==> config.mk <==
export PLATFORM = ihp-sg13g2
export DESIGN_NAME = mem_loader
export DESIGN_NICKNAME = d
export VERILOG_FILES = /design/src/rtl/mem_loader.sv
export SDC_FILE = /design/constraint.sdc
export NUM_CORES = 1
export LEC_CHECK = 0
export ABC_CLOCK_PERIOD_IN_PS = 2600
export BUFFER_PORTS_ARGS = -buffer_cell sg13g2_buf_4
export CORE_MARGIN = 18
export CORE_UTILIZATION = 60
export DETAILED_ROUTE_END_ITERATION = 10
export PLACE_DENSITY = 0.8
export SLEW_MARGIN = 20
export SYNTH_ARGS = -nofsm -noshare
export SYNTH_HDL_FRONTEND = slang
export SYNTH_SLANG_ARGS = --single-unit
==> constraint.sdc <==
create_clock -name i_clk -period 2.6 [get_ports i_clk]
set_input_delay 0.26 -clock i_clk [delete_from_list [all_inputs] [get_ports i_clk]]
set_output_delay 0.26 -clock i_clk [all_outputs]
set_load 0.005 [all_outputs]
==> src/rtl/mem_loader.sv <==
// Framed byte-stream loader: parses ADDR/CNT header, packs 16-bit words and
// drives the data-memory write port, then reports completion and checksum status.
module mem_loader #(
  parameter int p_WORD_LEN = 16,
  parameter int p_ADDR_LEN = 10
) (
  input  logic                  i_clk,
  input  logic                  i_rst_n,
  input  logic [7:0]            i_rx_data,
  input  logic                  i_rx_valid,
  output logic                  o_rx_ready,
  output logic                  o_wr_en,
  output logic [p_ADDR_LEN-1:0] o_addr,
  output logic [p_WORD_LEN-1:0] o_wr_data,
  output logic                  o_busy,
  output logic                  o_done,
  output logic                  o_err
);

  typedef enum logic [2:0] {
    S_ADDR_HI = 3'd0,
    S_ADDR_LO = 3'd1,
    S_CNT_HI  = 3'd2,
    S_CNT_LO  = 3'd3,
    S_DATA_HI = 3'd4,
    S_DATA_LO = 3'd5,
    S_SUM     = 3'd6,
    S_DONE    = 3'd7
  } state_t;

  function automatic logic [7:0] sum_upd(input logic [7:0] acc, input logic [7:0] b);
    return acc ^ b;
  endfunction

  state_t                state_q, state_d;
  logic [7:0]            hdr_hi_q, hdr_hi_d;
  logic [p_ADDR_LEN-1:0] addr_q, addr_d;
  logic [15:0]           remain_q, remain_d;
  logic [7:0]            data_hi_q, data_hi_d;
  logic [7:0]            sum_q, sum_d;
  logic                  wr_en_q, wr_en_d;
  logic [p_ADDR_LEN-1:0] wr_addr_q, wr_addr_d;
  logic [p_WORD_LEN-1:0] wr_data_q, wr_data_d;
  logic                  busy_q, busy_d;
  logic                  done_q, done_d;
  logic                  err_q, err_d;
  logic                  accept_s;

  assign o_rx_ready = i_rst_n && (state_q != S_DONE);
  assign accept_s   = i_rx_valid && o_rx_ready;

  // State register
  always_ff @(posedge i_clk) begin
    if (!i_rst_n) begin
      state_q <= S_ADDR_HI;
    end else begin
      state_q <= state_d;
    end
  end

  // Next-state logic: one byte per state, S_DONE lasts a single cycle
  always_comb begin
    state_d = state_q;
    case (state_q)
      S_ADDR_HI: if (accept_s) state_d = S_ADDR_LO; else state_d = state_q;
      S_ADDR_LO: if (accept_s) state_d = S_CNT_HI;  else state_d = state_q;
      S_CNT_HI:  if (accept_s) state_d = S_CNT_LO;  else state_d = state_q;
      S_CNT_LO: begin
        if (accept_s) begin
          state_d = ({hdr_hi_q, i_rx_data} != 16'd0) ? S_DATA_HI : S_SUM;
        end else begin
          state_d = state_q;
        end
      end
      S_DATA_HI: if (accept_s) state_d = S_DATA_LO; else state_d = state_q;
      S_DATA_LO: begin
        if (accept_s) begin
          state_d = (remain_q != 16'd1) ? S_DATA_HI : S_SUM;
        end else begin
          state_d = state_q;
        end
      end
      S_SUM:   if (accept_s) state_d = S_DONE; else state_d = state_q;
      S_DONE:  state_d = S_ADDR_HI;
      default: state_d = S_ADDR_HI;
    endcase
  end

  // Datapath and registered-output next values
  always_comb begin
    hdr_hi_d  = hdr_hi_q;
    addr_d    = addr_q;
    remain_d  = remain_q;
    data_hi_d = data_hi_q;
    sum_d     = sum_q;
    wr_en_d   = 1'b0;
    wr_addr_d = wr_addr_q;
    wr_data_d = wr_data_q;
    err_d     = err_q;
    busy_d    = (state_d != S_ADDR_HI);
    done_d    = (state_d == S_DONE);
    if (accept_s) begin
      case (state_q)
        S_ADDR_HI: begin
          hdr_hi_d = i_rx_data;
          sum_d    = 8'h00;
        end
        S_ADDR_LO: addr_d   = p_ADDR_LEN'({hdr_hi_q, i_rx_data});
        S_CNT_HI:  hdr_hi_d = i_rx_data;
        S_CNT_LO:  remain_d = {hdr_hi_q, i_rx_data};
        S_DATA_HI: begin
          data_hi_d = i_rx_data;
          sum_d     = sum_upd(sum_q, i_rx_data);
        end
        S_DATA_LO: begin
          wr_en_d   = 1'b1;
          wr_addr_d = addr_q;
          wr_data_d = {data_hi_q, i_rx_data};
          addr_d    = addr_q + p_ADDR_LEN'(1'b1);
          remain_d  = remain_q - 16'd1;
          sum_d     = sum_upd(sum_q, i_rx_data);
        end
        S_SUM:   err_d = (sum_q != i_rx_data);
        default: wr_en_d = 1'b0;
      endcase
    end else begin
      wr_en_d = 1'b0;
    end
  end

  // Datapath and output registers
  always_ff @(posedge i_clk) begin
    if (!i_rst_n) begin
      hdr_hi_q  <= 8'h00;
      addr_q    <= '0;
      remain_q  <= 16'd0;
      data_hi_q <= 8'h00;
      sum_q     <= 8'h00;
      wr_en_q   <= 1'b0;
      wr_addr_q <= '0;
      wr_data_q <= '0;
      busy_q    <= 1'b0;
      done_q    <= 1'b0;
      err_q     <= 1'b0;
    end else begin
      hdr_hi_q  <= hdr_hi_d;
      addr_q    <= addr_d;
      remain_q  <= remain_d;
      data_hi_q <= data_hi_d;
      sum_q     <= sum_d;
      wr_en_q   <= wr_en_d;
      wr_addr_q <= wr_addr_d;
      wr_data_q <= wr_data_d;
      busy_q    <= busy_d;
      done_q    <= done_d;
      err_q     <= err_d;
    end
  end

  assign o_wr_en   = wr_en_q;
  assign o_addr    = wr_addr_q;
  assign o_wr_data = wr_data_q;
  assign o_busy    = busy_q;
  assign o_done    = done_q;
  assign o_err     = err_q;

endmodule

Yosys cells after proc, flatten, opt, wreduce, memory -nomap -nowiden
Index checks and enable logic that the tools add are counted.

Bits in registers: 83. Input port bits: 11. Output and inout bits: 31. Logic and storage cells: 58.

Add/subtract/negate cells: 2. Equality and inequality tests: 11. Multiplexer cells: 14. Bitwise gates (word level): 1. Reduce and logical (&&, ||, !) cells: 18.

Operator list (number): $pmux 16 s2 (1); $pmux 3 s8 (1); $mux 3 (7); $pmux 10 s2 (1); $ne 16x1->1 const B (1); $pmux 8 s2 (1); $reduce_and 2->1 (8); $reduce_bool 16->1 (1); $sub 16x1->16 const B (1); $eq 3x3->1 const B (5); $add 10x1->10 const B (1); $ne 8x8->1 (1); $xor 8x8->8 (1); $eq 3x2->1 const B (2); $reduce_bool 2->1 (3); $mux 2 (2); $reduce_or 2->1 (2); $eq 3x1->1 const B (1); $logic_not 3->1 (1); $ne 3x3->1 const B (1); $reduce_bool 3->1 (1); $logic_and 1x1->1 (2); $mux 1 (1).

Longest topological paths before layout
Gate-level depths: netlist (run 1).

Depth after elaboration: 6. Depth in mapped cells: 9. Mapped depth without buffers: 5.

Worst setup path after synthesis (run 1)
Ideal clock, no wire load.

Path type: in2reg. Start: input port i_rx_valid. End: register remain_q[15]. Setup time: 0.123 ns. Data arrival time: 1.092 ns. Data required time: 2.477 ns. Path slack: 1.386 ns. Stages: 8. Buffers on the path: 4. Cell sequence: buf_2 -> nand3b_1 -> buf_1 -> or2_1 -> buf_2 -> buf_2 -> or4_2 -> nand4_1.

Word-level cells in the longest chain between the ends: 2.

Ends and longest elaborated chain: start, declared (RTL line 10) `input logic i_rx_valid,`; $logic_and 1x1->1 (RTL line 50) `assign accept_s = i_rx_valid && o_rx_ready;`; $reduce_and 2->1 (no line); end signal, assigned (RTL line 148) `remain_q <= remain_d;`; end, declared (RTL line 38) `logic [15:0] remain_q, remain_d;`.

No other way between the ends. A chain may end at the register's enable or synchronous reset.

Final worst setup path (run 1)
Start: register state_q[1]. End: register wr_addr_q[5], in the netlist o_addr[5].

Word-level cells in the longest chain between the ends: 4. Elaborated cells between the ends (all ways): 5.

Ends and longest elaborated chain: start, declared (RTL line 35) `state_t state_q, state_d;`; start signal, assigned (RTL line 57) `state_q <= state_d;`; $ne 3x3->1 (RTL line 49) `assign o_rx_ready = i_rst_n && (state_q != S_DONE);`; $logic_and 1x1->1 (RTL line 49); $logic_and 1x1->1 (RTL line 50); $reduce_and 2->1 (no line) (*); end signal, assigned (RTL line 152) `wr_addr_q <= wr_addr_d;`; end, declared (RTL line 42) `logic [p_ADDR_LEN-1:0] wr_addr_q, wr_addr_d;`.

Every way passes the cells marked *; elsewhere a longest branch is shown, timed or not.

==> impl_metrics.yaml, run 1 <==
run_status:
  status: "complete, but fails checks"
  violations: "fanout limit"
global_route:
  grt_max_degree: 17
  grt_pass1_wl_mm: 25.15
  grt_usage: 0.09201
  grt_util_metal4: 0.002745
  use_metal2: 0.2402
  antenna_found_initial: 0
  busiest_layer: "Metal2"
  use_metal3: 0.1371
  grt_pass1_vias: 4075
  grt_overflow: 0
final_layout:
  syn_to_final_growth_pct: 18.25
  final_cell_mix: "dfrbpq_1, tiehi, nand2_1, a21oi_1, o21ai_1"
  final_cell_area_um2: 9745
  layout-drive-gt1-share: 0.1000
  nNetsFinal: 670
  n_antenna_cell: 0
clock_tree:
  post_cts_resized: 0
  htreeDepth: 4
  cts-buffers-inserted: 17
  clk_pin_slew_ps: 40
  clockBufferDepth: 2
  insertion_delay_ps: 340
  cts_tree: "built"
  cts_sinks: 83
  root_buffer: "buf_4"
  post_cts.repair.setup_buffers: 0
  hold_buffers: 0
synth:
  syn_area_um2: 8241
  ys_types: 34
  synth_seq_cells: 83
  postSynthAreaPerCell_um2: 15.58
  seq_area_frac_synth: 0.4934
  synth_top_area_frac: 0.4934
  synthTopCellsByArea: "dfrbpq_1, a21oi_1, nand2_1"
  yosys.area.top_type: "dfrbpq_1"
  synth_warnings: 1
  synth_top_flop_cell: "dfrbpq_1"
  syn_inst: 529
place:
  io_buffer_count: 41
  placed_area_um2: 9282
  pre_cts_ws_ps: 931.6
  dp_hpwl_mm: 11.58
  globalplace.congestion: 0.4826
worst_hold_path:
  hold_class: "input port to register"
  holdPathStages: 3
  worstHoldEndpoint: "data_hi_q[6]"
  min_from: "i_rx_data[6]"
die:
  nWellTaps: 0
  rows: 30
  die_area_um2: 23470
  die_x_um: 153.2
  start_util: 0.6230
  fp.coreArea_um2: 13230
  dieHeight_um: 153.2
  io-pin-count: 42
timing:
  timing_worst_slew_pin_value_ps: 430.2
  final.min_clock_period_ps: 1581
  finClkSkew_ps: 5.856
  tns_ps: 0
  slew_viol_final: 0
  max_slew_margin: 0.8284
  setup_violations: 0
  max_freq_ghz: 0.6324
  timing.final.crit_share: 0.6082
  rsz0062_at_grt: "no"
  hold_violations: 0
  fin_ws_ps: 1019
  drv_fanout: 1
setup_path:
  critPathCaptureType: "register"
  crit_fanout: 8
  crit_type: "register to register"
  regToRegSetupSlack_ps: 1020
  crit_arrival_ps: 1790
  timing.rr.end: "o_addr[5]"
  cp-startpoint: "state_q[1]"
  regToRegStartpoint: "state_q[1]"
  critical_path_required_ps: 2810
  ff2ff_path_depth: 8
  cp-start-kind: "register"
detailed_routing:
  num_vias: 4076
  final_antenna_net_count: 0
  vias_per_cell: 6.084
  drt-initial-drc-count: 361
  first_pass_iters: 4
  drc: 0
  totalWireLength_mm: 15.43
  wire_per_inst_um: 23.03
power_and_ir_drop:
  p_int_mw: 2.272
  p_per_area_nw_per_um2: 277.6
  ir_worst_vdd_v: 0.004382
  power_frac_comb: 0.047
  pwr-share-clk: 0.302
  p_leak_nw: 268.8
  p_seq_frac: 0.650
  switchingPower_mw: 0.4333
  switching_share: 0.1602
job:
  max_cap_viol_count: 0
## kinds of logic after synthesis
family                    synth area share
DFF                                 0.4934
muxes                              0.02642
buffers and inverters              0.06693
and+or+nand+nor                     0.2453
xor gates and xnor gates           0.01585
AOI/OAI and AO/OA                   0.1512
other                            0.0008807
## cell type report
class | count | area (um^2)
multi-input combinational | 374 | 3616
tie | 83 | 602.4
clock inverter | 13 | 70.76
sequential | 83 | 4066
timing repair buffer | 84 | 909.0
fill | 613 | 3482
clock buffer | 17 | 391.9
inverter | 16 | 88.91
## Yosys cell counts (8+ instances only)
cell type  count
nor2_1        26
buf_1         43
nor4_1        12
xnor2_1        8
nand2_1       70
a21oi_1       66
mux2_1        12
nand3b_1      12
and2_1        24
nand4_1       19
buf_2         10
o21ai_1       53
nor3_1        16
nand3_1       15
inv_1         15
dfrbpq_1      83
## worst max-delay path, cell delays in order (launching register included)
cell and delay (ps):
dfrbpq_1 240, nand3b_1 290, or2_1 230, buf_1 160, buf_1 150, buf_1 120
buf_1 140, nand2_1 60, a21oi_1 60
## sequential cells by signal, summed over array words and instances, names as in the netlist, 3 cells and up
register and flops:
remain_q 16, addr_q 10, o_addr 10, data_hi_q 8, hdr_hi_q 8, state_q 3
o_wr_data 16, sum_q 8
## routing by layer
metal | wire length [um] | vias to the layer above
Metal5 | 86 | -
Metal4 | 698 | 6
Metal3 | 6499 | 142
Metal2 | 8148 | 1843
Metal1 | - | 2085
## stage by stage
stage / cells / utilization / total power, mW / hold WS, ps
6_report: 670 / 0.7368 / 2.705 / 106.3
5_1_grt: 670 / 0.7368 / 2.782 / 101.4
4_1_cts: 670 / 0.7368 / 2.716 / 101.5
3_5_place_dp: 640 / 0.7018 / 1.902 / 289.4
3_3_place_gp: 640 / 0.7018 / 1.900 / 288.9
2_1_floorplan: 611 / - / 1.866 / 274.2
## how the worst max path moves through the flow
| stage | slack (ps) | cells after the start | to |
|---|---|---|---|
| final | 1020 | 8 | o_addr[5] |
| after global routing | 840 | 8 | o_addr[5] |
| after CTS | 1020 | 8 | o_addr[5] |
| after detailed placement | 930 | 8 | remain_q[7] |
| after global placement | 1010 | 9 | o_addr[5] |
| after floorplan | 1390 | 8 | remain_q[15] |
## power groups by stage
stage / clock, mW / sequential, mW / combinational (mW)
floorplan: 0 / 1.77 / 0.0948
global placement: 0 / 1.78 / 0.122
detailed placement: 0 / 1.78 / 0.125
CTS: 0.832 / 1.76 / 0.125
global route: 0.880 / 1.76 / 0.143
finish: 0.818 / 1.76 / 0.128
(Power assumes the default switching activity.)
==> run 2: changes to the inputs <==
--- a/config.mk
+++ b/config.mk
@@ -5,12 +5,12 @@
 export SDC_FILE = /design/constraint.sdc
 export NUM_CORES = 1
 export LEC_CHECK = 0
-export ABC_CLOCK_PERIOD_IN_PS = 2600
+export ABC_CLOCK_PERIOD_IN_PS = 1300
 export BUFFER_PORTS_ARGS = -buffer_cell sg13g2_buf_4
 export CORE_MARGIN = 18
-export CORE_UTILIZATION = 60
+export CORE_UTILIZATION = 54
 export DETAILED_ROUTE_END_ITERATION = 10
-export PLACE_DENSITY = 0.8
+export PLACE_DENSITY = 0.75
 export SLEW_MARGIN = 20
 export SYNTH_ARGS = -nofsm -noshare
 export SYNTH_HDL_FRONTEND = slang
==> constraint.sdc (replaced) <==
create_clock -name i_clk -period 1.3 [get_ports i_clk]
set_input_delay 0.13 -clock i_clk [delete_from_list [all_inputs] [get_ports i_clk]]
set_output_delay 0.13 -clock i_clk [all_outputs]
set_load 0.005 [all_outputs]
==> impl_metrics.yaml, run 2 (synthesis results as in run 1) <==
timing:
  final.min_clock_period_ps: 1212
  drv_fanout: 1
  setup_violations: 0
  max_slew_margin: 0.8822
  holdWs_ps: 15.32
  slew_viol_final: 0
  timing.final.crit_share: 0.9325
  fin_ws_ps: 87.73
  tns_ps: 0
  finClkSkew_ps: 2.914
  hold_violations: 0
  max_freq_ghz: 0.8249
  timing_worst_slew_pin_value_ps: 295.4
place:
  globalplace.congestion: 0.4885
  io_buffer_count: 41
  dp_cells: 652
  pre_cts_ws_ps: 81.46
  placed_area_um2: 9408
  dp_hpwl_mm: 11.91
clock_tree:
  cts_tree: "built"
  clk_pin_slew_ps: 40
  htreeDepth: 4
  cts-buffers-inserted: 17
  insertion_delay_ps: 340
  cts_sinks: 83
  clockBufferDepth: 2
  root_buffer: "buf_4"
global_route:
  antenna_found_initial: 0
  grt_pass1_vias: 4037
  grt_overflow: 0
  grt_usage: 0.08711
  grt_max_degree: 17
  grt_pass1_wl_mm: 25.76
die:
  rows: 32
  die_area_um2: 25450
  die_x_um: 159.5
  io-pin-count: 42
  fp.coreArea_um2: 14860
  nWellTaps: 0
  start_util: 0.5544
  dieHeight_um: 159.5
final_layout:
  layout_commonest_cell: "tiehi"
  layout-drive-gt1-share: 0.1140
  final_cell_mix: "tiehi, dfrbpq_1, nand2_1, a21oi_1, o21ai_1"
  regArea_um2: 4068
  fillers: 736
  syn_to_final_growth_pct: 21.51
  multi_input_area_um2: 3618
  layout.cells.non_filler: 693
  n_antenna_cell: 0
  final_cell_area_um2: 10010
  nNetsFinal: 693
run_status:
  status: "complete, but fails checks"
  violations: "fanout limit"
worst_hold_path:
  worstHoldEndpoint: "data_hi_q[2]"
  min_from: "i_rx_data[2]"
  holdPathStages: 3
  hold_class: "input port to register"
setup_path:
  ff2ff_path_depth: 5
  cp-start-kind: "register"
  crit_fanout: 8
  regToRegStartpoint: "state_q[1]"
  critPathCaptureType: "register"
  crit_type: "register to register"
  timing.rr.end: "sum_q[6]"
  critical_path_required_ps: 1510
  crit_arrival_ps: 1420
  regToRegSetupSlack_ps: 90
detailed_routing:
  final_antenna_net_count: 0
  num_vias: 4074
  drc: 0
  drt-initial-drc-count: 244
  totalWireLength_mm: 16.06
  vias_per_cell: 5.879
  first_pass_iters: 4
  wire_per_inst_um: 23.17
power_and_ir_drop:
  p_per_area_nw_per_um2: 543.2
  ir_worst_vdd_v: 0.01461
  p_leak_nw: 359.6
job:
  max_cap_viol_count: 0
==> run 2: cell count changes in the layout (fill, tap and decap cells not counted), sizes merged <==
| cell | delta |
|---|---|
| buf | +19 |
| dlygate4sd3 | +4 |
==> run 2: report_power, final <==
group	switching (mW)	internal [mW]	total (mW)
clock	0.679	0.958	1.64
sequential	0.0229	3.50	3.52
combinational	0.174	0.109	0.284
total	0.877	4.56	5.44
==> run 2: layout make-up <==
type / count / share of cell area
Clock buffer: 17 / 0.03914
Clock inverter: 13 / 0.007066
Inverter: 16 / 0.008878
Multi-Input combinational cell: 374 / 0.3613
Sequential cell: 83 / 0.4062
Tie cell: 83 / 0.06016
Timing Repair Buffer: 107 / 0.1172
==> run 2: critical path, cell delays in order, from the launching register on <==
cell      delay (ps)
dfrbpq_1         250
nand3b_1         150
buf_1            150
nor3_2           280
nand3b_1         160
a21oi_1           90
==> run 2: through the flow <==
| step | util | power [mW] |
|---|---|---|
| after floorplan | - | 3.732 |
| after global placement | 0.6329 | 3.811 |
| after detailed placement | 0.6329 | 3.817 |
| after CTS | 0.6664 | 5.462 |
| after global routing | 0.6737 | 5.606 |
| final | 0.6737 | 5.440 |
==> run 2: layer usage <==
layer / vias up / wire length, um / GRT usage
Metal1: 2133 / - / -
Metal2: 1829 / 8391 / 0.2180
Metal3: 112 / 7204 / 0.1397
Metal4: 0 / 460 / 0
Metal5: - / 0 / 0
==> run 2: how the worst max path moves through the flow <==
stage	slack (ps)	endpoint	startpoint
after global routing	-3	remain_q[13]	remain_q[10]
after detailed placement	80	hdr_hi_q[0]	i_rx_valid
after floorplan	190	remain_q[15]	state_q[1]
final	90	sum_q[6]	state_q[1]
after CTS	0.7	o_rx_ready	state_q[0]
after global placement	70	remain_q[13]	remain_q[10]
==> run 2: timing repair <==
action	CTS	global route
pin swaps	0	4
hold buffers	2	2
cloned	0	0
hold endpoints to repair	2	3
endpoints found under the setup margin	1	13
setup buffers	0	7
gates resized for setup	1	2
==> run 3: changes to the inputs <==
--- a/config.mk
+++ b/config.mk
@@ -10,7 +10,10 @@
 export CORE_MARGIN = 18
 export CORE_UTILIZATION = 54
 export DETAILED_ROUTE_END_ITERATION = 10
+export GPL_ROUTABILITY_DRIVEN = 1
 export PLACE_DENSITY = 0.75
+export RECOVER_POWER = 25
+export SETUP_SLACK_MARGIN = 0.1
 export SLEW_MARGIN = 20
 export SYNTH_ARGS = -nofsm -noshare
 export SYNTH_HDL_FRONTEND = slang
==> impl_metrics.yaml, run 3 (synthesis results as in run 1) <==
run_status:
  status: "complete, but fails checks"
  violations: "fanout limit"
detailed_routing:
  metal4WireLength_um: 680
  wirelength_metal2_mm: 8.365
  totalWireLength_mm: 16.35
  num_vias: 4157
  drc: 0
  first_pass_iters: 4
  vias_per_cell: 5.956
  wire_per_inst_um: 23.42
  drt-initial-drc-count: 221
  dr_wl_metal3_mm: 7.301
  final_antenna_net_count: 0
global_route:
  grt_overflow: 0
  grt_pass1_vias: 4052
  grt_max_degree: 17
  antenna_found_initial: 0
  grt_pass1_wl_mm: 25.83
  grt_usage: 0.08734
final_layout:
  layout_commonest_cell: "tiehi"
  nNetsFinal: 698
  multi_input_area_um2: 3634
  final_cell_area_um2: 10120
  final_cell_mix: "tiehi, dfrbpq_1, nand2_1, a21oi_1, o21ai_1"
  regArea_um2: 4073
  syn_to_final_growth_pct: 22.81
  layout-drive-gt1-share: 0.09312
  layout.cells.non_filler: 698
  fillers: 734
  n_antenna_cell: 0
timing:
  tns_ps: 0
  slew_viol_final: 0
  setup_violations: 0
  final.min_clock_period_ps: 1140
  finClkSkew_ps: 3.299
  max_freq_ghz: 0.8774
  max_slew_margin: 0.8944
  hold_violations: 0
  drv_fanout: 1
  timing.final.crit_share: 0.8767
  rsz0062_at_grt: "no"
  timing_worst_slew_pin_value_ps: 264.9
setup_path:
  crit_arrival_ps: 1350
  crit_fanout: 8
  crit_type: "register to register"
  critPathCaptureType: "register"
  cp-start-kind: "register"
  critical_path_required_ps: 1510
die:
  dieHeight_um: 159.5
  start_util: 0.5544
  die_area_um2: 25450
  nWellTaps: 0
  fp.coreArea_um2: 14860
  die_x_um: 159.5
  io-pin-count: 42
  rows: 32
clock_tree:
  clk_pin_slew_ps: 30
  root_buffer: "buf_4"
  cts_tree: "built"
  htreeDepth: 4
  insertion_delay_ps: 330
  cts-buffers-inserted: 17
  clockBufferDepth: 2
  cts_sinks: 83
place:
  dp_hpwl_mm: 11.91
  io_buffer_count: 41
  globalplace.congestion: 0.4885
  placed_area_um2: 9408
  dp_cells: 652
worst_hold_path:
  hold_class: "input port to register"
power_and_ir_drop:
  p_leak_nw: 348.9
  ir_worst_vdd_v: 0.01465
  p_per_area_nw_per_um2: 538.5
job:
  max_cap_viol_count: 0
run 3: per-stage QoR:
stage	hold WS, ps	setup slack [ps]	power [mW]	utilization
global placement	284.6	67.11	3.811	0.6329
detailed placement	291.5	81.46	3.817	0.6329
CTS	2.169	103.8	5.466	0.6681
finish	17.97	160.3	5.450	0.6809
floorplan	274.2	190.7	3.732	-
global route	7.624	61.01	5.622	0.6809
run 3: repair_timing:
action | in CTS | in global routing
endpoints found under the hold margin | 2 | 3
setup buffers | 2 | 10
pin swaps | 2 | 7
gates resized for setup | 3 | 11
endpoints found under the setup margin | 7 | 59
hold buffers | 2 | 2
run 3: worst max-delay path, cell delays in order (launching register included):
cell,delay (ps)
dfrbpq_2,210
buf_8,90
nor3_1,220
buf_1,240
nor2_1,70
o21ai_1,110
a21oi_1,80
run 3: final timing paths:
| check | start | end | slack, ps | depth (start not counted) |
|---|---|---|---|---|
| worst min register to register | o_addr[4] | o_addr[4] | 290 | 2 |
| worst min-delay path | i_rx_data[2] | data_hi_q[2] | 20 | 3 |
| worst max-delay path | state_q[0] | sum_q[7] | 160 | 6 |
| worst max register to register | state_q[0] | sum_q[7] | 160 | 6 |
run 3: layout make-up:
cell class,instances,area share
clock buffers,17,0.03872
inverters,16,0.008785
clock inverters,13,0.006992
repair buffers,112,0.1244
flip-flops and latches,83,0.4025
multi-input cells,374,0.3591
tie cells,83,0.05952
run 3: routing by layer:
layer   global-route usage  vias to the layer above  share of wire
Metal5                   0                        -        0.00012
Metal4                   0                        2          0.042
Metal3              0.1403                      140           0.45
Metal2              0.2182                     1875           0.51
Metal1                   -                     2140              -
run 3: report_power, final:
group	switching, mW	internal (mW)	total, mW
combinational	0.176	0.117	0.293
clock	0.680	0.957	1.64
sequential	0.0235	3.50	3.52
total	0.880	4.57	5.45
